The PDK used here is IHP SG13G2 with a modified .lib file: the timing, capacitance and power values were changed, while the .lef, .gds and wire RC files are unchanged. All results below are for the modified .lib, and differ from what the original PDK gives.

### config.mk
export PLATFORM = ihp-sg13g2
export DESIGN_NAME = serial_comma_aligner
export DESIGN_NICKNAME = d
export VERILOG_FILES = /design/src/rtl/serial_comma_aligner.sv
export SDC_FILE = /design/constraint.sdc
export NUM_CORES = 1
export LEC_CHECK = 0
export BUFFER_PORTS_ARGS = -buffer_cell sg13g2_buf_2
export CAP_MARGIN = 20
export CORE_MARGIN = 25
export CORE_UTILIZATION = 60
export DETAILED_ROUTE_END_ITERATION = 10
export GPL_ROUTABILITY_DRIVEN = 0
export GPL_TIMING_DRIVEN = 0
export LIB_FILES = /design/modified/sg13g2_stdcell_typ_1p20V_25C.lib
export PLACE_DENSITY = 0.93
export SYNTH_ARGS = -nofsm -noshare
export SYNTH_HDL_FRONTEND = slang
export SYNTH_SLANG_ARGS = --single-unit
### constraint.sdc
create_clock -name fastClk -period 2.8 [get_ports fastClk]
set_input_delay 0 -clock fastClk [delete_from_list [all_inputs] [get_ports fastClk]]
set_output_delay 0 -clock fastClk [all_outputs]
set_load 0.01 [all_outputs]
### src/rtl/serial_comma_aligner.sv
// Receive-side K28.5 comma aligner: shifts in one line bit per fastClk edge,
// locks the 10-bit word boundary to comma position and emits aligned words.
module serial_comma_aligner #(
  parameter logic [9:0] COMMA_P      = 10'b0011111010,
  parameter logic [9:0] COMMA_N      = 10'b1100000101,
  parameter int         LOCK_COUNT   = 4,
  parameter int         UNLOCK_COUNT = 3,
  parameter int         VERIFY_WORDS = 16
) (
  input  logic       fastClk,
  input  logic       reset,
  input  logic       enable,
  input  logic       rx_bit,
  output logic [9:0] data_out,
  output logic       data_valid,
  output logic       locked,
  output logic       comma_det,
  output logic [7:0] realign_count
);

  localparam logic [1:0] ST_HUNT   = 2'd0;
  localparam logic [1:0] ST_VERIFY = 2'd1;
  localparam logic [1:0] ST_LOCKED = 2'd2;

  localparam logic [3:0] LOCK_N   = 4'(LOCK_COUNT);
  localparam logic [3:0] UNLOCK_N = 4'(UNLOCK_COUNT);
  localparam logic [7:0] VERIFY_N = 8'(VERIFY_WORDS);

  logic [9:0] sr_q, sr_d, data_q, data_d;
  logic [3:0] cnt_q, cnt_d, good_q, good_d, bad_q, bad_d;
  logic [7:0] wcnt_q, wcnt_d, realign_q, realign_d;
  logic [1:0] state_q, state_d;
  logic       valid_q, locked_q, comma_q;
  logic       match_s, boundary_s, acquire_s, emit_s;

  assign data_out      = data_q;
  assign data_valid    = valid_q;
  assign locked        = locked_q;
  assign comma_det     = comma_q;
  assign realign_count = realign_q;

  // Next-state: comma search, boundary tracking and lock FSM
  always_comb begin
    sr_d       = {sr_q[8:0], rx_bit};
    match_s    = (sr_d == COMMA_P) || (sr_d == COMMA_N);
    boundary_s = (cnt_q == 4'd9);
    cnt_d      = boundary_s ? 4'd0 : cnt_q + 4'd1;
    state_d    = state_q;
    good_d     = good_q;
    bad_d      = bad_q;
    wcnt_d     = wcnt_q;
    realign_d  = realign_q;
    acquire_s  = 1'b0;
    emit_s     = 1'b0;

    case (state_q)
      ST_HUNT: begin
        if (match_s) begin
          acquire_s = 1'b1;
          if (LOCK_N == 4'd1) begin
            state_d = ST_LOCKED;
            emit_s  = 1'b1;
          end else begin
            state_d = ST_VERIFY;
          end
        end else begin
          state_d = ST_HUNT;
        end
      end
      ST_VERIFY: begin
        if (match_s && boundary_s) begin
          good_d = good_q + 4'd1;
          if (good_q + 4'd1 == LOCK_N) begin
            state_d = ST_LOCKED;
            emit_s  = 1'b1;
          end else begin
            state_d = ST_VERIFY;
          end
        end else if (match_s) begin
          acquire_s = 1'b1;
        end else if (boundary_s) begin
          wcnt_d = wcnt_q + 8'd1;
          if (wcnt_q + 8'd1 == VERIFY_N) begin
            state_d = ST_HUNT;
          end else begin
            state_d = ST_VERIFY;
          end
        end else begin
          state_d = ST_VERIFY;
        end
      end
      ST_LOCKED: begin
        if (match_s && boundary_s) begin
          bad_d  = 4'd0;
          emit_s = 1'b1;
        end else if (match_s) begin
          // The word that knocks us out of lock is deliberately not emitted
          bad_d = bad_q + 4'd1;
          if (bad_q + 4'd1 == UNLOCK_N) begin
            acquire_s = 1'b1;
            state_d   = ST_VERIFY;
          end else begin
            state_d = ST_LOCKED;
          end
        end else if (boundary_s) begin
          emit_s = 1'b1;
        end else begin
          state_d = ST_LOCKED;
        end
      end
      default: begin
        state_d = ST_HUNT;
      end
    endcase

    if (acquire_s) begin
      cnt_d     = 4'd0;
      good_d    = 4'd1;
      bad_d     = 4'd0;
      wcnt_d    = 8'd0;
      realign_d = (realign_q == 8'hFF) ? realign_q : realign_q + 8'd1;
    end else begin
      realign_d = realign_q;
    end

    data_d = emit_s ? sr_d : data_q;
  end

  // State registers; a low enable freezes everything but forces data_valid low
  always_ff @(posedge fastClk or posedge reset) begin
    if (reset) begin
      sr_q      <= 10'd0;
      cnt_q     <= 4'd0;
      state_q   <= ST_HUNT;
      good_q    <= 4'd0;
      bad_q     <= 4'd0;
      wcnt_q    <= 8'd0;
      realign_q <= 8'd0;
      data_q    <= 10'd0;
      valid_q   <= 1'b0;
      locked_q  <= 1'b0;
      comma_q   <= 1'b0;
    end else if (enable) begin
      sr_q      <= sr_d;
      cnt_q     <= cnt_d;
      state_q   <= state_d;
      good_q    <= good_d;
      bad_q     <= bad_d;
      wcnt_q    <= wcnt_d;
      realign_q <= realign_d;
      data_q    <= data_d;
      valid_q   <= emit_s;
      locked_q  <= (state_d == ST_LOCKED);
      comma_q   <= match_s;
    end else begin
      valid_q <= 1'b0;
    end
  end

endmodule

### ihp-sg13g2_excerpts/config.mk
# Excerpt of ihp-sg13g2/config.mk
# The design's config.mk overrides what is set with ?=.
export DONT_USE_CELLS += \
sg13g2_lgcp_1 \
sg13g2_sighold \
sg13g2_slgcp_1 \
sg13g2_dfrbp_2
export IO_PLACER_V ?= Metal2
export IO_PLACER_H ?= Metal3
export MIN_ROUTING_LAYER    ?= Metal2
export MAX_ROUTING_LAYER    ?= Metal5
### ihp-sg13g2_excerpts/tech.lef
# Excerpt of ihp-sg13g2/lef/sg13g2_tech.lef
LAYER Metal2
  TYPE ROUTING ;
  DIRECTION VERTICAL ;
  PITCH 0.48 ;
  WIDTH 0.20 ;
END Metal2
LAYER Metal3
  TYPE ROUTING ;
  DIRECTION HORIZONTAL ;
  PITCH 0.42 ;
  WIDTH 0.20 ;
END Metal3
LAYER Metal4
  TYPE ROUTING ;
  DIRECTION VERTICAL ;
  PITCH 0.48 ;
  WIDTH 0.20 ;
END Metal4
LAYER Metal5
  TYPE ROUTING ;
  DIRECTION HORIZONTAL ;
  PITCH 0.42 ;
  WIDTH 0.20 ;
END Metal5
# Excerpt of ihp-sg13g2/lef/sg13g2_stdcell.lef
SITE CoreSite
  CLASS CORE ;
  SIZE 0.48 BY 3.78 ;
END CoreSite
### ihp-sg13g2_excerpts/setRC.tcl
# Excerpt of ihp-sg13g2/setRC.tcl
# Resistance in kohm and capacitance in pF, per um of wire. Final timing uses extracted values instead.
set_layer_rc -layer Metal2 -resistance 2.53519E-03 -capacitance 1.69121E-04
set_layer_rc -layer Metal3 -resistance 1.54329E-03 -capacitance 1.82832E-04
set_layer_rc -layer Metal4 -resistance 6.31424E-04 -capacitance 1.66454E-04
set_layer_rc -layer Metal5 -resistance 6.84051E-04 -capacitance 8.57431E-05
set_wire_rc -signal -resistance 2.07259E-03 -capacitance 1.73072E-04
set_wire_rc -clock -resistance 2.48603E-03 -capacitance 1.44812E-04
### ihp-sg13g2_excerpts/modified/cells.lib
/* Modified .lib (not the original IHP SG13G2 values) */
/* Excerpt of the modified library that the flow read. Cells: for some kinds of gate, the type with
   the most total area after synthesis (run 1). Some cells of the worst setup path after layout (run
   1) are included. Delay tables are given for some arcs of that path, cut to the rows and columns
   near its slews and loads. Where several tables fit an arc's edges, the slowest sets its delay;
   tables that set no delay on this path are left out. Further tables are examples, with their first
   few index points only. Everything else is left out. */
/* /design/modified/sg13g2_stdcell_typ_1p20V_25C.lib (modified) */
library (sg13g2_stdcell_typ_1p20V_25C) {
  delay_model : table_lookup;
  capacitive_load_unit (1,pf);
  leakage_power_unit : "1pW";
  time_unit : "1ns";
  voltage_unit : "1V";
  input_threshold_pct_fall : 50;
  input_threshold_pct_rise : 50;
  nom_voltage : 1.2;
  output_threshold_pct_fall : 50;
  output_threshold_pct_rise : 50;
  slew_lower_threshold_pct_fall : 20;
  slew_lower_threshold_pct_rise : 20;
  slew_upper_threshold_pct_fall : 80;
  slew_upper_threshold_pct_rise : 80;
  power_lut_template (POWER_7x7ds1) {
    variable_1 : input_transition_time;
    variable_2 : total_output_net_capacitance;
  }
  lu_table_template (TIMING_DELAY_7x7ds1) {
    variable_1 : input_net_transition;
    variable_2 : total_output_net_capacitance;
  }
  power_lut_template (passive_POWER_7x1ds1) {
    variable_1 : input_transition_time;
  }
  cell (sg13g2_a21oi_1) {
    area : 9.072;
    cell_leakage_power : 66.3967;
    pin (Y) {
      direction : "output";
      function : "!((A1*A2)+B1)";
    }
    pin (A1) {
      direction : "input";
      capacitance : 0.00337559;
    }
    pin (A2) {
      direction : "input";
      capacitance : 0.00341543;
    }
    pin (B1) {
      direction : "input";
      capacitance : 0.00322368;
    }
  }
  cell (sg13g2_a22oi_1) {
    area : 10.8486;
    pin (Y) {
      direction : "output";
      function : "!((A1*A2)+(B1*B2))";
      timing () {
        related_pin : "A1";
        timing_sense : negative_unate;
        timing_type : combinational;
        when : "(A2 * B1)";
        cell_fall (TIMING_DELAY_7x7ds1) {
          index_1 ("0.0966, 0.174");
          index_2 ("0.0234, 0.039, 0.0648");
          values ( \
            "0.116294, 0.157636, 0.225277", \
            "0.140236, 0.18366, 0.252171" \
          );
        }
      }
    }
    pin (A1) {
      direction : "input";
      capacitance : 0.00347604;
    }
    pin (A2) {
      direction : "input";
      capacitance : 0.00346717;
    }
    pin (B1) {
      direction : "input";
      capacitance : 0.00340241;
    }
    pin (B2) {
      direction : "input";
      capacitance : 0.00337724;
    }
  }
  cell (sg13g2_and2_1) {
    area : 9.072;
    cell_leakage_power : 137.61;
    pin (X) {
      direction : "output";
      function : "(A*B)";
      timing () {
        related_pin : "A";
        timing_sense : positive_unate;
        timing_type : combinational;
        cell_rise (TIMING_DELAY_7x7ds1) {
          index_1 ("0.0186, 0.0966");
          index_2 ("0.001, 0.0234, 0.039");
          values ( \
            "0.079557, 0.162098, 0.214542", \
            "0.118185, 0.201894, 0.254246" \
          );
        }
      }
    }
    pin (A) {
      direction : "input";
      capacitance : 0.00355958;
    }
    pin (B) {
      direction : "input";
      capacitance : 0.00355057;
    }
  }
  cell (sg13g2_buf_1) {
    area : 7.2576;
    cell_leakage_power : 81.6346;
    pin (X) {
      direction : "output";
      function : "A";
    }
    pin (A) {
      direction : "input";
      capacitance : 0.00332718;
    }
  }
  cell (sg13g2_buf_2) {
    area : 9.072;
    pin (X) {
      direction : "output";
      function : "A";
      timing () {
        related_pin : "A";
        timing_sense : positive_unate;
        timing_type : combinational;
        cell_fall (TIMING_DELAY_7x7ds1) {
          index_1 ("0.0966, 0.174");
          index_2 ("0.001, 0.0468");
          values ( \
            "0.102195, 0.168156", \
            "0.127241, 0.195202" \
          );
        }
      }
    }
    pin (A) {
      direction : "input";
      capacitance : 0.00385031;
    }
  }
  cell (sg13g2_dfrbpq_1) {
    area : 48.9888;
    cell_leakage_power : 362.466;
    pin (Q) {
      direction : "output";
      function : "IQ";
      timing () {
        related_pin : "CLK";
        timing_sense : non_unate;
        timing_type : rising_edge;
        cell_rise (TIMING_DELAY_7x7ds1) {
          index_1 ("0.0186, 0.0966");
          index_2 ("0.0234, 0.039");
          values ( \
            "0.150658, 0.180113", \
            "0.176597, 0.206131" \
          );
        }
      }
    }
    pin (CLK) {
      direction : "input";
      capacitance : 0.00293586;
      internal_power () {
        rise_power (passive_POWER_7x1ds1) {
          index_1 ("0.0186, 0.0966, 0.174");
          values ( \
            "0.010384, 0.0100209, 0.0100457" \
          );
        }
      }
    }
    pin (D) {
      direction : "input";
      capacitance : 0.0015048;
    }
    pin (RESET_B) {
      direction : "input";
      capacitance : 0.00539186;
    }
    ff (IQ,IQN) {
      clear : "RESET_B'";
      clocked_on : "CLK";
      next_state : "D";
    }
  }
  cell (sg13g2_inv_1) {
    area : 5.4432;
    cell_leakage_power : 54.8128;
    pin (Y) {
      direction : "output";
      function : "!(A)";
      timing () {
        related_pin : "A";
        timing_sense : negative_unate;
        timing_type : combinational;
        cell_fall (TIMING_DELAY_7x7ds1) {
          index_1 ("0.0186, 0.0966");
          index_2 ("0.001, 0.0234");
          values ( \
            "0.0234629, 0.0851349", \
            "0.0468274, 0.139063" \
          );
        }
      }
    }
    pin (A) {
      direction : "input";
      capacitance : 0.00326889;
    }
  }
  cell (sg13g2_mux2_1) {
    area : 18.144;
    cell_leakage_power : 142.877;
    pin (X) {
      direction : "output";
      function : "(!S*A0)+(S*A1)";
      timing () {
        related_pin : "A0";
        timing_sense : positive_unate;
        timing_type : combinational;
        cell_rise (TIMING_DELAY_7x7ds1) {
          index_1 ("0.0186, 0.0966");
          index_2 ("0.001, 0.0234");
          values ( \
            "0.0645429, 0.122237", \
            "0.0935559, 0.151521" \
          );
        }
      }
      internal_power () {
        related_pin : "S";
        rise_power (POWER_7x7ds1) {
          index_1 ("0.0186, 0.0966");
          index_2 ("0.001, 0.0234");
          values ( \
            "0.0138875, 0.0144698", \
            "0.0137477, 0.0143005" \
          );
        }
      }
    }
    pin (A0) {
      direction : "input";
      capacitance : 0.00291958;
    }
    pin (A1) {
      direction : "input";
      capacitance : 0.00302884;
    }
    pin (S) {
      direction : "input";
      capacitance : 0.00530283;
    }
  }
  cell (sg13g2_nand3_1) {
    area : 9.072;
    cell_leakage_power : 103.75;
    pin (Y) {
      direction : "output";
      function : "!(A*B*C)";
      timing () {
        related_pin : "A";
        timing_sense : negative_unate;
        timing_type : combinational;
        cell_rise (TIMING_DELAY_7x7ds1) {
          index_1 ("0.0186, 0.0966, 0.174");
          index_2 ("0.001, 0.0234, 0.039");
          values ( \
            "0.0171645, 0.0598894, 0.0888594", \
            "0.0330271, 0.0886866, 0.118588", \
            "0.0408985, 0.11157, 0.144918" \
          );
        }
      }
    }
    pin (A) {
      direction : "input";
      capacitance : 0.00342693;
    }
    pin (B) {
      direction : "input";
      capacitance : 0.00358129;
    }
    pin (C) {
      direction : "input";
      capacitance : 0.00354521;
    }
  }
  cell (sg13g2_nor4_2) {
    area : 21.7728;
    cell_leakage_power : 121.716;
    pin (Y) {
      direction : "output";
      function : "!(A+B+C+D)";
      timing () {
        related_pin : "B";
        timing_sense : negative_unate;
        timing_type : combinational;
        cell_rise (TIMING_DELAY_7x7ds1) {
          index_1 ("0.0186, 0.0966, 0.174");
          index_2 ("0.001, 0.0468");
          values ( \
            "0.114914, 0.411706", \
            "0.142314, 0.440541", \
            "0.160147, 0.463473" \
          );
        }
      }
    }
    pin (A) {
      direction : "input";
      capacitance : 0.0056437;
    }
    pin (B) {
      direction : "input";
      capacitance : 0.00560282;
    }
    pin (C) {
      direction : "input";
      capacitance : 0.00555862;
    }
    pin (D) {
      direction : "input";
      capacitance : 0.00542329;
    }
  }
  cell (sg13g2_o21ai_1) {
    area : 9.072;
    cell_leakage_power : 69.652;
    pin (Y) {
      direction : "output";
      function : "!((A1+A2)*B1)";
      timing () {
        related_pin : "B1";
        timing_sense : negative_unate;
        timing_type : combinational;
        when : "(!A1 * A2)";
        cell_fall (TIMING_DELAY_7x7ds1) {
          index_1 ("0.0186, 0.0966, 0.174");
          index_2 ("0.001, 0.0234");
          values ( \
            "0.0210674, 0.0865405", \
            "0.0354099, 0.113784", \
            "0.043026, 0.137074" \
          );
        }
      }
      internal_power () {
        related_pin : "B1";
        rise_power (POWER_7x7ds1) {
          index_1 ("0.0186, 0.0966");
          index_2 ("0.001, 0.0234, 0.039");
          values ( \
            "0.00271004, 0.00353186, 0.00351966", \
            "0.00246462, 0.00315416, 0.00321652" \
          );
        }
      }
    }
    pin (A1) {
      direction : "input";
      capacitance : 0.00340527;
    }
    pin (A2) {
      direction : "input";
      capacitance : 0.00337401;
    }
    pin (B1) {
      direction : "input";
      capacitance : 0.00324173;
    }
  }
  cell (sg13g2_or2_1) {
    area : 9.072;
    cell_leakage_power : 89.6181;
    pin (X) {
      direction : "output";
      function : "(A+B)";
    }
    pin (A) {
      direction : "input";
      capacitance : 0.00259219;
    }
    pin (B) {
      direction : "input";
      capacitance : 0.00241198;
    }
  }
  cell (sg13g2_or3_1) {
    area : 12.7008;
    pin (X) {
      direction : "output";
      function : "(A+B+C)";
      timing () {
        related_pin : "B";
        timing_sense : positive_unate;
        timing_type : combinational;
        cell_fall (TIMING_DELAY_7x7ds1) {
          index_1 ("0.0186, 0.0966, 0.174");
          index_2 ("0.001, 0.0234, 0.039");
          values ( \
            "0.0858317, 0.136073, 0.161425", \
            "0.104702, 0.155123, 0.180749", \
            "0.118703, 0.170184, 0.195978" \
          );
        }
      }
    }
    pin (A) {
      direction : "input";
      capacitance : 0.00272394;
    }
    pin (B) {
      direction : "input";
      capacitance : 0.00265401;
    }
    pin (C) {
      direction : "input";
      capacitance : 0.00252323;
    }
  }
  cell (sg13g2_xor2_1) {
    area : 14.5152;
    cell_leakage_power : 179.272;
    pin (X) {
      direction : "output";
      function : "(A^B)";
      timing () {
        related_pin : "A";
        timing_sense : non_unate;
        timing_type : combinational;
        cell_rise (TIMING_DELAY_7x7ds1) {
          index_1 ("0.0186, 0.0966");
          index_2 ("0.001, 0.0234");
          values ( \
            "0.0416956, 0.135374", \
            "0.0620111, 0.158875" \
          );
        }
      }
    }
    pin (A) {
      direction : "input";
      capacitance : 0.00838809;
    }
    pin (B) {
      direction : "input";
      capacitance : 0.00749799;
    }
  }
}
The following results are with the modified .lib, not the original.
# [Cells and area after synthesis (run 1), for the excerpt's cell types]
[synth_cells_by_type] cell="dfrbpq_1" n=51 total_area_um2=2498.4
[synth_cells_by_type] cell="mux2_1" n=19 total_area_um2=344.7
[synth_cells_by_type] cell="o21ai_1" n=19 total_area_um2=172.4
[synth_cells_by_type] cell="nand3_1" n=18 total_area_um2=163.3
[synth_cells_by_type] cell="nor4_2" n=6 total_area_um2=130.6
[synth_cells_by_type] cell="a21oi_1" n=13 total_area_um2=117.9
[synth_cells_by_type] cell="xor2_1" n=7 total_area_um2=101.6
[synth_cells_by_type] cell="a22oi_1" n=8 total_area_um2=86.8
[synth_cells_by_type] cell="and2_1" n=9 total_area_um2=81.6
[synth_cells_by_type] cell="inv_1" n=10 total_area_um2=54.4
[synth_cells_by_type] cell="or2_1" n=6 total_area_um2=54.4
[synth_cells_by_type] cell="or3_1" n=3 total_area_um2=38.1
[synth_cells_by_type] cell="buf_1" n=4 total_area_um2=29.0
[synth_cells_by_type] cell="buf_2" n=1 total_area_um2=9.1
[synth_cells_by_type] cell="other types (18)" n=76 total_area_um2=733.0
[synth_cells_by_type] cell="all cells" n=250 total_area_um2=4615.5

# [Slew, load and delay along the final worst setup path (run 1)]
# Extracted parasitics: loads include the wires, and delays are computed at the effective capacitance, not at the whole load.
[layout_path_start] path_type="register to register" launch_clk_at_ns=0.2745
[layout_arcs] cell="dfrbpq_1" arc="CLK -> Q" edge_in_out="rise -> rise" wire_delay_in_ns=0.0000 input_slew_ns=0.0525 load_pF=0.0277 arc_delay_ns=0.1698 t_out_ns=0.4443
[layout_arcs] cell="inv_1" arc="A -> Y" edge_in_out="rise -> fall" wire_delay_in_ns=0.0003 input_slew_ns=0.0804 load_pF=0.0109 arc_delay_ns=0.0801 t_out_ns=0.5246
[layout_arcs] cell="nor4_2" arc="B -> Y" edge_in_out="fall -> rise" wire_delay_in_ns=0.0001 input_slew_ns=0.0595 load_pF=0.0113 arc_delay_ns=0.1964 t_out_ns=0.7211
[layout_arcs] cell="a22oi_1" arc="A1 -> Y" edge_in_out="rise -> fall" wire_delay_in_ns=0.0002 input_slew_ns=0.1645 load_pF=0.0304 arc_delay_ns=0.1562 t_out_ns=0.8774
[layout_arcs] cell="buf_1" arc="A -> X" edge_in_out="fall -> fall" wire_delay_in_ns=0.0007 input_slew_ns=0.1312 load_pF=0.0163 arc_delay_ns=0.1402 t_out_ns=1.0184
[layout_arcs] cell="buf_1" arc="A -> X" edge_in_out="fall -> fall" wire_delay_in_ns=0.0001 input_slew_ns=0.0638 load_pF=0.0401 arc_delay_ns=0.1733 t_out_ns=1.1917
[layout_arcs] cell="buf_2" arc="A -> X" edge_in_out="fall -> fall" wire_delay_in_ns=0.0001 input_slew_ns=0.1355 load_pF=0.0236 arc_delay_ns=0.1477 t_out_ns=1.3395
[layout_arcs] cell="buf_1" arc="A -> X" edge_in_out="fall -> fall" wire_delay_in_ns=0.0001 input_slew_ns=0.0533 load_pF=0.0400 arc_delay_ns=0.1681 t_out_ns=1.5078
[layout_arcs] cell="or3_1" arc="B -> X" edge_in_out="fall -> fall" wire_delay_in_ns=0.0003 input_slew_ns=0.1352 load_pF=0.0208 arc_delay_ns=0.1566 t_out_ns=1.6647
[layout_arcs] cell="a22oi_1" arc="A2 -> Y" edge_in_out="fall -> rise" wire_delay_in_ns=0.0003 input_slew_ns=0.0612 load_pF=0.0040 arc_delay_ns=0.0613 t_out_ns=1.7263
[layout_arcs] cell="o21ai_1" arc="B1 -> Y" edge_in_out="rise -> fall" wire_delay_in_ns=0.0000 input_slew_ns=0.0500 load_pF=0.0025 arc_delay_ns=0.0315 t_out_ns=1.7579
[layout_path_end] arrival_ns=1.7579 required_time_ns=3.0008 path_slack_ns=1.2429

The following results are with the modified .lib, not the original.
==> impl_metrics.ini, run 1 <==
[run_status]
outcome = finished, final reports clean

[setup_path]
start_kind = flip-flop
path_buf_inv = 5
crit_top_cell = buf_1
cp_top_family = buffers and inverters
cp_slowest_stage_delay_ps = 200
critPathCaptureType = flip-flop
r2r-start = sr_q[8]$_DFFE_PP0P_
critPathLaunch = sr_q[8]$_DFFE_PP0P_
cp_max_fo = 8
path_cells = inv_1 > nor4_2 > a22oi_1 > buf_1 > buf_1 > buf_2 > buf_1 > or3_1 > a22oi_1 > o21ai_1
worstPathArrival_ps = 1760
slowest_stage = nor4_2
required_ps = 3000
critical_path_class = reg2reg

[logic_synthesis]
synth.area.top_cells = dfrbpq_1 (54%), mux2_1 (7.5%), o21ai_1 (3.7%)
ys.flop_type = dfrbpq_1
netlist_area_um2 = 4616
synth_top_area_share_pct = 54.13
yosysTopAreaCell = dfrbpq_1
ys_seq_area_share_pct = 54.13
synth.distinct_cells = 32
syn_nets = 254
postSynthCellCount = 250
avgSynthCellArea_um2 = 18.46
yosys_warnings = 1
ys_ff_latch = 51

[routing]
wl_metal3_mm = 3.481
wl_metal4_um = 284
top_layer = Metal4
vias_per_cell = 6.760
routed_wl_mm = 7.806
drc = 0
vias = 2055
routedWlPerCell_um = 25.68
antenna_left = 0
dr.first_iter.drc_count = 126
wl_metal2_mm = 4.040
firstDrtPassIters = 4

[final_layout]
regArea_um2 = 2498
multi_input_area_um2 = 2018
antennaDiodeCount = 0
fin_cells = 304
post-route-cell-area_um2 = 5126
layout-drive-gt1-share_pct = 14.80
areaGrowthSynthToFinish_pct = 11.05
nFillCells = 318
final_nets = 305

[timing]
tns_ps = 0
max_freq_mhz = 642.2
hold_viol_final = 0
setup_violations = 0
drv_fanout = 0
period_minus_slack_ps = 1557
worst_slew_pin_slew_ps = 416.0
slew_violations = 0
rsz0062_at_grt = false
post-route-period-util_pct = 55.61
relSlewSlack_pct = 83.41
clock_skew_ps = 6.854

[clock_network]
cts_sinks = 51
clk_pin_slew_ps = 50
cts_buffers = 9
cts_resized = 0
root_buffer = buf_4
postCtsHoldBufs = 2
cts_max_level = 3
cts_setup_buffers = 0
cts_tree = built
cts_buffer_depth = 2
clk_latency_ps = 280

[power]
finalPower_w = 0.001547
p_leak_nw = 136.4
ir_worst_vdd_uv = 1853
cellPowerDensity_nw_per_um2 = 301.7

[grt]
antenna_found_initial = 0
grt_pass1_vias = 2005
grtUsageTotal_pct = 5.648
grt_pass1_wl_mm = 12.30
grt_overflow = 0
grt_max_degree = 9

[placement]
hpwlAfterDp_mm = 5.828
port_buffers = 24
placed_cells = 288
place_area_um2 = 4935

[run]
cap_violations = 0

[floorplan]
ioPinCount = 25
die_area_um2 = 18960
fp.dieH_um = 137.7
nWellTaps = 0
rows = 22
die_x_um = 137.7
coreArea_um2 = 7225
start_util_pct = 63.89

[worst_hold_path]
hold_class = in2async
[cell type report]
cell class	count	area share, %
flip-flops and latches	51	48.74
multi-input cells	183	39.36
repair buffers	40	6.867
clock buffers	9	2.549
inverters	11	1.204
plain buffers	5	0.7434
clock inverters	5	0.5310
[tightest hold or removal path, delay by kind of cell]
| family | cells | cell delay, ps |
|---|---|---|
| buf+inv | 3 | 300 |
[cells in the final DEF (no fill, tap or decap), types with 5 or more instances in the layout]
cell / n
mux2_1: 19
a21oi_1: 13
buf_1: 18
nor4_2: 6
nor2_1: 14
nand4_1: 5
nand2_1: 15
buf_4: 9
or2_1: 6
dfrbpq_1: 51
nor3_1: 5
xor2_1: 7
and2_1: 9
nand3_1: 18
nand2b_1: 11
a22oi_1: 8
inv_1: 15
o21ai_1: 19
buf_2: 25
[sequential cells by signal, indices dropped and copies added, names as in the netlist]
signal         count
comma_det          1
state_q            2
bad_q              4
realign_count      8
sr_q               9
data_out          10
cnt_q              4
wcnt_q             8
good_q             4
data_valid         1
[power by group]
group	switching, W	internal (W)	total, W
clock	0.000170	0.000140	0.000311
combinational	0.0000823	0.0000855	0.000168
sequential	0.0000665	0.00100	0.00107
[layer usage]
| metal | track usage [%] | up-vias |
|---|---|---|
| Metal1 | - | 1040 |
| Metal2 | 14.90 | 955 |
| Metal3 | 8.420 | 60 |
| Metal5 | 0 | - |
| Metal4 | 0 | 0 |
[synthesized netlist by cell type, types with 2 or more instances]
cell,instances
xor2_1,7
a21oi_1,13
nor3_1,5
buf_1,4
a22oi_1,8
nand4_1,5
or3_1,3
o21ai_1,19
mux2_1,19
nor4_1,4
and2_1,9
nand2_1,15
nand2b_1,11
inv_1,10
and4_1,4
xnor2_1,2
nand3_1,18
dfrbpq_1,51
nor2_1,14
nor4_2,6
or2_1,6
a21o_1,4
nor2b_1,3
and3_1,2
[worst paths after layout]
| path | end | slack, ps | cells after the start |
|---|---|---|---|
| worst max-delay path | bad_q[2]$_DFFE_PP0P_ | 1240 | 10 |
| min in group fastClk | realign_count[5]$_DFFE_PP0P_ | 210 | 2 |
| max in group asynchronous | data_out[6]$_DFFE_PP0P_ | 2050 | 5 |
| worst max register to register | bad_q[2]$_DFFE_PP0P_ | 1240 | 10 |
| worst min-delay path | sr_q[8]$_DFFE_PP0P_ | 120 | 3 |
| worst min register to register | realign_count[5]$_DFFE_PP0P_ | 210 | 2 |
[per-stage QoR]
| step | util [%] | hold WS, ps | worst slack, ps |
|---|---|---|---|
| finish | 70.94 | 124.0 | 1243 |
| global route | 70.94 | 138.9 | 1101 |
| CTS | 70.94 | 126.7 | 1250 |
| detailed placement | 68.31 | 186.2 | 1273 |
| global placement | 66.90 | 187.1 | 1240 |
| floorplan | - | 97.55 | 1606 |
[cell families after synthesis]
family / share of synthesized area, %
AND/OR/NAND/NOR: 23.82
flip-flops: 54.13
multiplexers: 7.469
AO/OA/AOI/OAI: 9.585
XOR/XNOR: 2.830
buffers and inverters: 2.162
(Power assumes the default switching activity.)
==> inputs of run 2 (changes only) <==
Settings changed: ABC_AREA set to 1, CORE_UTILIZATION 60 to 58, PLACE_DENSITY 0.93 to 0.91.
Clock period 2.8 ns to 1.5 ns, I/O delays scaled along.
The following results are with the modified .lib, not the original.
==> run 2 against run 1 <==
Against the previous run: sequential share of layout area is 1.4 points lower; wire length is 3.0% higher; register-to-register slack worse by 1100 ps; final cell count is 20% higher; count of clock-buffer cells in the layout stayed put; combinational power grew to 2.6 times the previous value; clock skew is 0.59 ps lower; via count is 8.2% higher; critical path type unchanged; largest cell class unchanged; largest power group unchanged.
==> impl_metrics.ini, run 2 <==
[run_status]
outcome = finished, final reports clean

[logic_synthesis]
yosysTopAreaCell = dfrbpq_1
ys_seq_area_share_pct = 52.84
yosys_warnings = 1
synth_common_cells = nand2_1 (72), dfrbpq_1 (51), o21ai_1 (36), inv_1 (26), nor2_1 (21)
syn_nets = 312
postSynthCellCount = 308
ys.flop_type = dfrbpq_1
synth.area.top_cells = dfrbpq_1 (53%), nand2_1 (11%), o21ai_1 (6.9%)
avgSynthCellArea_um2 = 15.35
synth_top_area_share_pct = 52.84
synth.distinct_cells = 28
netlist_area_um2 = 4728
synth_most_common_cell = nand2_1
ys_ff_latch = 51

[worst_hold_path]
hold_class = in2async

[final_layout]
regArea_um2 = 2498
final_nets = 367
fin_cells = 366
final_common_cell = nand2_1
nFillCells = 390
areaGrowthSynthToFinish_pct = 11.51
layout-drive-gt1-share_pct = 12.84
antennaDiodeCount = 0
layout.cells.most_common_list = nand2_1 (72), dfrbpq_1 (51), o21ai_1 (36)
post-route-cell-area_um2 = 5273
largest_reg_flops = 10
multi_input_area_um2 = 2010

[placement]
placed_cells = 349
port_buffers = 24
place_area_um2 = 5069
hpwlAfterDp_mm = 6.065

[grt]
metal2_usage_pct = 15.18
grtUsagemetal4_pct = 0
top_usage_layer = Metal2
antenna_found_initial = 0
grt_max_degree = 9
grt_overflow = 0
grt_pass1_vias = 2177
grtUsageTotal_pct = 5.818
use_metal3_pct = 8.829
grt_pass1_wl_mm = 13.02

[routing]
vias = 2223
antenna_left = 0
wl_metal3_mm = 3.498
routedWlPerCell_um = 21.98
wl_metal4_um = 239
routed_wl_mm = 8.043
vias_per_cell = 6.074
drc = 0
dr.first_iter.drc_count = 156
firstDrtPassIters = 4
wl_metal2_mm = 4.304

[floorplan]
nWellTaps = 0
ioPinCount = 25
die_area_um2 = 19680
coreArea_um2 = 7804
fp.dieH_um = 140.3
start_util_pct = 60.59
die_x_um = 140.3
rows = 23

[setup_path]
cp_max_fo = 8
worstPathArrival_ps = 1590
critical_path_class = reg2reg
required_ps = 1700
critPathCaptureType = flip-flop
start_kind = flip-flop

[power]
p_leak_nw = 157.9
cellPowerDensity_nw_per_um2 = 584.4
ir_worst_vdd_uv = 6776

[timing]
max_freq_mhz = 718.2
period_minus_slack_ps = 1392
post-route-period-util_pct = 92.83
worst_slew_pin_slew_ps = 261.3
hold_viol_final = 0
relSlewSlack_pct = 89.58
clock_skew_ps = 6.260
drv_fanout = 0
holdWs_ps = 165.4
slew_violations = 0
setup_violations = 0

[run]
cap_violations = 0

[clock_network]
cts_tree = built
cts_max_level = 3
root_buffer = buf_4
cts_buffers = 9
cts_sinks = 51
cts_buffer_depth = 2
clk_pin_slew_ps = 50
clk_latency_ps = 280
## run 2: cell types whose count changed in the layout (fill, tap and decap cells not counted), moves of 8 or more
cell	change
nand2_1	+57
and2_1	-9
xnor2_1	+8
o21ai_1	+17
mux2_1	-18
inv_1	+16
## run 2: path summary, 6_finish.rpt
path                                         startpoint                            to  slack, ps  cells past startpoint
max                        realign_count[0]$_DFFE_PP0P_  realign_count[0]$_DFFE_PP0P_        110                     11
min                                               reset        state_q[1]$_DFFE_PP0P_        170                      3
max reg2reg                realign_count[0]$_DFFE_PP0P_  realign_count[0]$_DFFE_PP0P_        110                     11
min reg2reg                     data_out[2]$_DFFE_PP0P_       data_out[2]$_DFFE_PP0P_        200                      2
max in group asynchronous                         reset         wcnt_q[1]$_DFFE_PP0P_       1030                      4
min in group fastClk            data_out[2]$_DFFE_PP0P_       data_out[2]$_DFFE_PP0P_        200                      2
## run 2: what timing repair did
action | 4_1_cts | 5_1_grt
pin swaps | 1 | 0
endpoints found under the hold margin | 5 | 0
setup endpoints to repair | 7 | 12
hold buffers | 2 | 0
setup buffers | 1 | 0
cloned | 0 | 0
resized for setup | 0 | 2
## run 2: cell type report
cell class	count	share of cell area, %
clock inverter	5	0.5162
inverter	30	3.372
clock buffer	9	2.478
timing repair buffer	44	7.261
multi-input combinational	222	38.13
buffer	5	0.8603
sequential	51	47.38
## run 2: cell families (layout without fill, tap and decap cells)
| group | count (synthesis) | in the layout | share of synthesized area, % |
|---|---|---|---|
| compound gates | 59 | 59 | 11.74 |
| xor+xnor | 17 | 17 | 5.219 |
| buf+inv | 35 | 93 | 4.720 |
| flops | 51 | 51 | 52.84 |
| mux | 1 | 1 | 0.3837 |
| simple gates | 145 | 145 | 25.10 |
## run 2: per-stage QoR
stage | setup TNS (ps) | worst slack (ps) | utilization (%) | total power [W]
floorplan | 0 | 306.3 | - | 0.002333
global placement | -3737 | -80.40 | 63.38 | 0.002488
detailed placement | -256.2 | -39.62 | 64.96 | 0.002519
CTS | 0 | 116.6 | 67.50 | 0.003094
global route | -105.9 | -27.13 | 67.57 | 0.003212
finish | 0 | 107.6 | 67.57 | 0.003081
## run 2: per-layer routing
| layer | vias to the layer above | part of all wire [%] |
|---|---|---|
| Metal5 | - | 0 |
| Metal4 | 0 | 3.0 |
| Metal3 | 52 | 43 |
| Metal2 | 1005 | 54 |
| Metal1 | 1166 | - |
## run 2: worst max-delay path, stage by stage (launching register included)
cell	delay [ps]
dfrbpq_1	170
nand2_1	70
nor2b_1	130
nand2_1	90
nor2b_1	180
nand2_1	100
nor2b_1	120
a21oi_1	70
nand2_1	60
buf_2	110
buf_2	140
xnor2_1	80
## run 2: where the power goes
part	internal, W	switching [W]
clock network	0.000261	0.000319
logic	0.000195	0.000238
registers	0.00197	0.000100
==> inputs of run 3 (changes only) <==
==> constraint.sdc (replaced) <==
create_clock -name fastClk -period 1.5 [get_ports fastClk]
set_input_delay 0.075 -clock fastClk [delete_from_list [all_inputs] [get_ports fastClk]]
set_output_delay 0.075 -clock fastClk [all_outputs]
set_load 0.01 [all_outputs]
The following results are with the modified .lib, not the original.
==> run 3 against run 2 <==
Against the previous run: non-clock buffer count shrank 1; via count shrank 0.40%; count of clock-buffer cells in the layout is the same; highest routed layer unchanged; final cell count shrank 0.27%; power is essentially flat; clock skew is essentially flat; clock power is essentially flat.
==> impl_metrics.ini, run 3 (synthesized netlist as in run 2, its figures left out) <==
[run_status]
outcome = finished, final reports clean

[setup_path]
start_kind = flip-flop
r2r-start = realign_count[0]$_DFFE_PP0P_
worstReg2RegEnd = realign_count[0]$_DFFE_PP0P_
critical_path_class = reg2reg
required_ps = 1700
path_buf_inv = 2
reg2reg_slack_ps = 110
path_cells = nand2_1 > nor2b_1 > nand2_1 > nor2b_1 > nand2_1 > nor2b_1 > a21oi_1 > nand2_1 > buf_2 > buf_2 > xnor2_1
slowest_stage = nor2b_1
cp_top_family = simple AND/OR/NAND/NOR gates
worstPathArrival_ps = 1590
crit_top_cell = nand2_1
cp_max_fo = 8
critPathCaptureType = flip-flop
cp_slowest_stage_delay_ps = 180
r2r_cells = 11

[power]
power_frac_comb_pct = 14.0
swShare_pct = 21.38
intPower_w = 0.002422
ir_worst_vdd_uv = 6776
finalPower_w = 0.003081
p_sw_w = 0.0006586
p_seq_share_pct = 67.1
cellPowerDensity_nw_per_um2 = 586.1
pwr-share-clk_pct = 18.9
p_leak_nw = 158.7

[floorplan]
nWellTaps = 0
coreArea_um2 = 7804
start_util_pct = 60.59
ioPinCount = 25
fp.dieH_um = 140.3
die_area_um2 = 19680
die_x_um = 140.3
rows = 23

[routing]
drc = 0
vias_per_cell = 6.066
routed_wl_mm = 7.964
dr.first_iter.drc_count = 158
firstDrtPassIters = 4
vias = 2214
antenna_left = 0
routedWlPerCell_um = 21.82

[timing]
post-route-period-util_pct = 92.83
drv_fanout = 0
clock_skew_ps = 6.291
setup_violations = 0
hold_viol_final = 0
max_freq_mhz = 718.2
worst_slew_pin_slew_ps = 261.4
relSlewSlack_pct = 89.58
period_minus_slack_ps = 1392
slew_violations = 0

[worst_hold_path]
holdPathStages = 4
worstHoldStart = enable
hold_end = state_q[0]$_DFFE_PP0P_
hold_class = in2reg

[placement]
place_area_um2 = 5069
port_buffers = 24
hpwlAfterDp_mm = 6.065

[final_layout]
layout.cells.most_common_list = nand2_1 (72), dfrbpq_1 (51), o21ai_1 (36)
nFillCells = 391
largest_reg_flops = 10
final_nets = 366
layout-drive-gt1-share_pct = 12.88
final_common_cell = nand2_1
areaGrowthSynthToFinish_pct = 11.17
antennaDiodeCount = 0
post-route-cell-area_um2 = 5256

[clock_network]
cts_max_level = 3
root_buffer = buf_4
cts_buffer_depth = 2
cts_sinks = 51
clk_pin_slew_ps = 50
cts_buffers = 9
cts_tree = built
clk_latency_ps = 280

[grt]
grt_max_degree = 9
grtUsageTotal_pct = 5.782
grt_overflow = 0
grt_pass1_wl_mm = 12.95
grt_pass1_vias = 2172
antenna_found_initial = 0

[run]
cap_violations = 0
==> run 3: changes by cell type in the layout (fill, tap and decap cells not counted) <==
cell,delta
dlygate4sd3_1,-1
==> run 3: power groups by stage <==
stage / registers (W) / logic [W] / clock network [W]
floorplan: 0.00209 / 0.000239 / 0
global placement: 0.00209 / 0.000401 / 0
detailed placement: 0.00209 / 0.000427 / 0
CTS: 0.00207 / 0.000435 / 0.000592
global route: 0.00208 / 0.000484 / 0.000645
finish: 0.00207 / 0.000433 / 0.000582
==> run 3: how the worst max path moves through the flow <==
stage                            startpoint                           end  slack, ps  cells past startpoint
6_report       realign_count[0]$_DFFE_PP0P_  realign_count[0]$_DFFE_PP0P_        110                     11
3_5_place_dp           cnt_q[0]$_DFFE_PP0P_       data_out[5]$_DFFE_PP0P_        -40                     10
4_1_cts                cnt_q[1]$_DFFE_PP0P_       data_out[5]$_DFFE_PP0P_        120                     11
5_1_grt        realign_count[0]$_DFFE_PP0P_  realign_count[3]$_DFFE_PP0P_        -30                     12
3_3_place_gp                          reset          bad_q[2]$_DFFE_PP0P_       -160                      2
2_1_floorplan                         reset          bad_q[0]$_DFFE_PP0P_        230                      1
==> run 3: what timing repair did <==
action,4_1_cts,5_1_grt
pin swaps,1,0
setup buffers,1,0
setup endpoints to repair,7,12
gates resized for setup,0,2
hold buffers,1,0
hold endpoints to repair,1,0
==> run 3: routing by layer <==
metal	vias up	track usage, %	part of all wire (%)	routed length [µm]
Metal5	-	0	0	0
Metal4	0	0	2.7	215
Metal3	48	8.811	44	3495
Metal2	1002	15.04	53	4253
Metal1	1164	-	-	-
==> run 3: tightest hold or removal path: stages <==
cell     delay (ps)
buf_2            70
inv_2            80
nand2_1          30
nand2_1          30
==> run 3: area by class of cell <==
class	count	area (µm²)	area share, %
sequential	51	2498	47.53
timing repair buffer	43	366.5	6.973
clock inverter	5	27.22	0.5178
multi-input combinational	222	2010	38.25
clock buffer	9	130.6	2.485
inverter	30	177.8	3.383
buffer	5	45.36	0.8630
==> run 3: stage by stage <==
| step | TNS [ps] | util, % | worst slack, ps | hold slack (ps) | std cells |
|---|---|---|---|---|---|
| 2_1_floorplan | 0 | - | 231.3 | 139.9 | 308 |
| 3_3_place_gp | -7562 | 63.38 | -155.4 | 186.7 | 332 |
| 3_5_place_dp | -256.2 | 64.96 | -39.62 | 188.8 | 349 |
| 4_1_cts | 0 | 67.29 | 116.6 | 24.92 | 365 |
| 5_1_grt | -105.9 | 67.36 | -27.13 | 14.06 | 365 |
| 6_report | 0 | 67.36 | 107.6 | 33.85 | 365 |
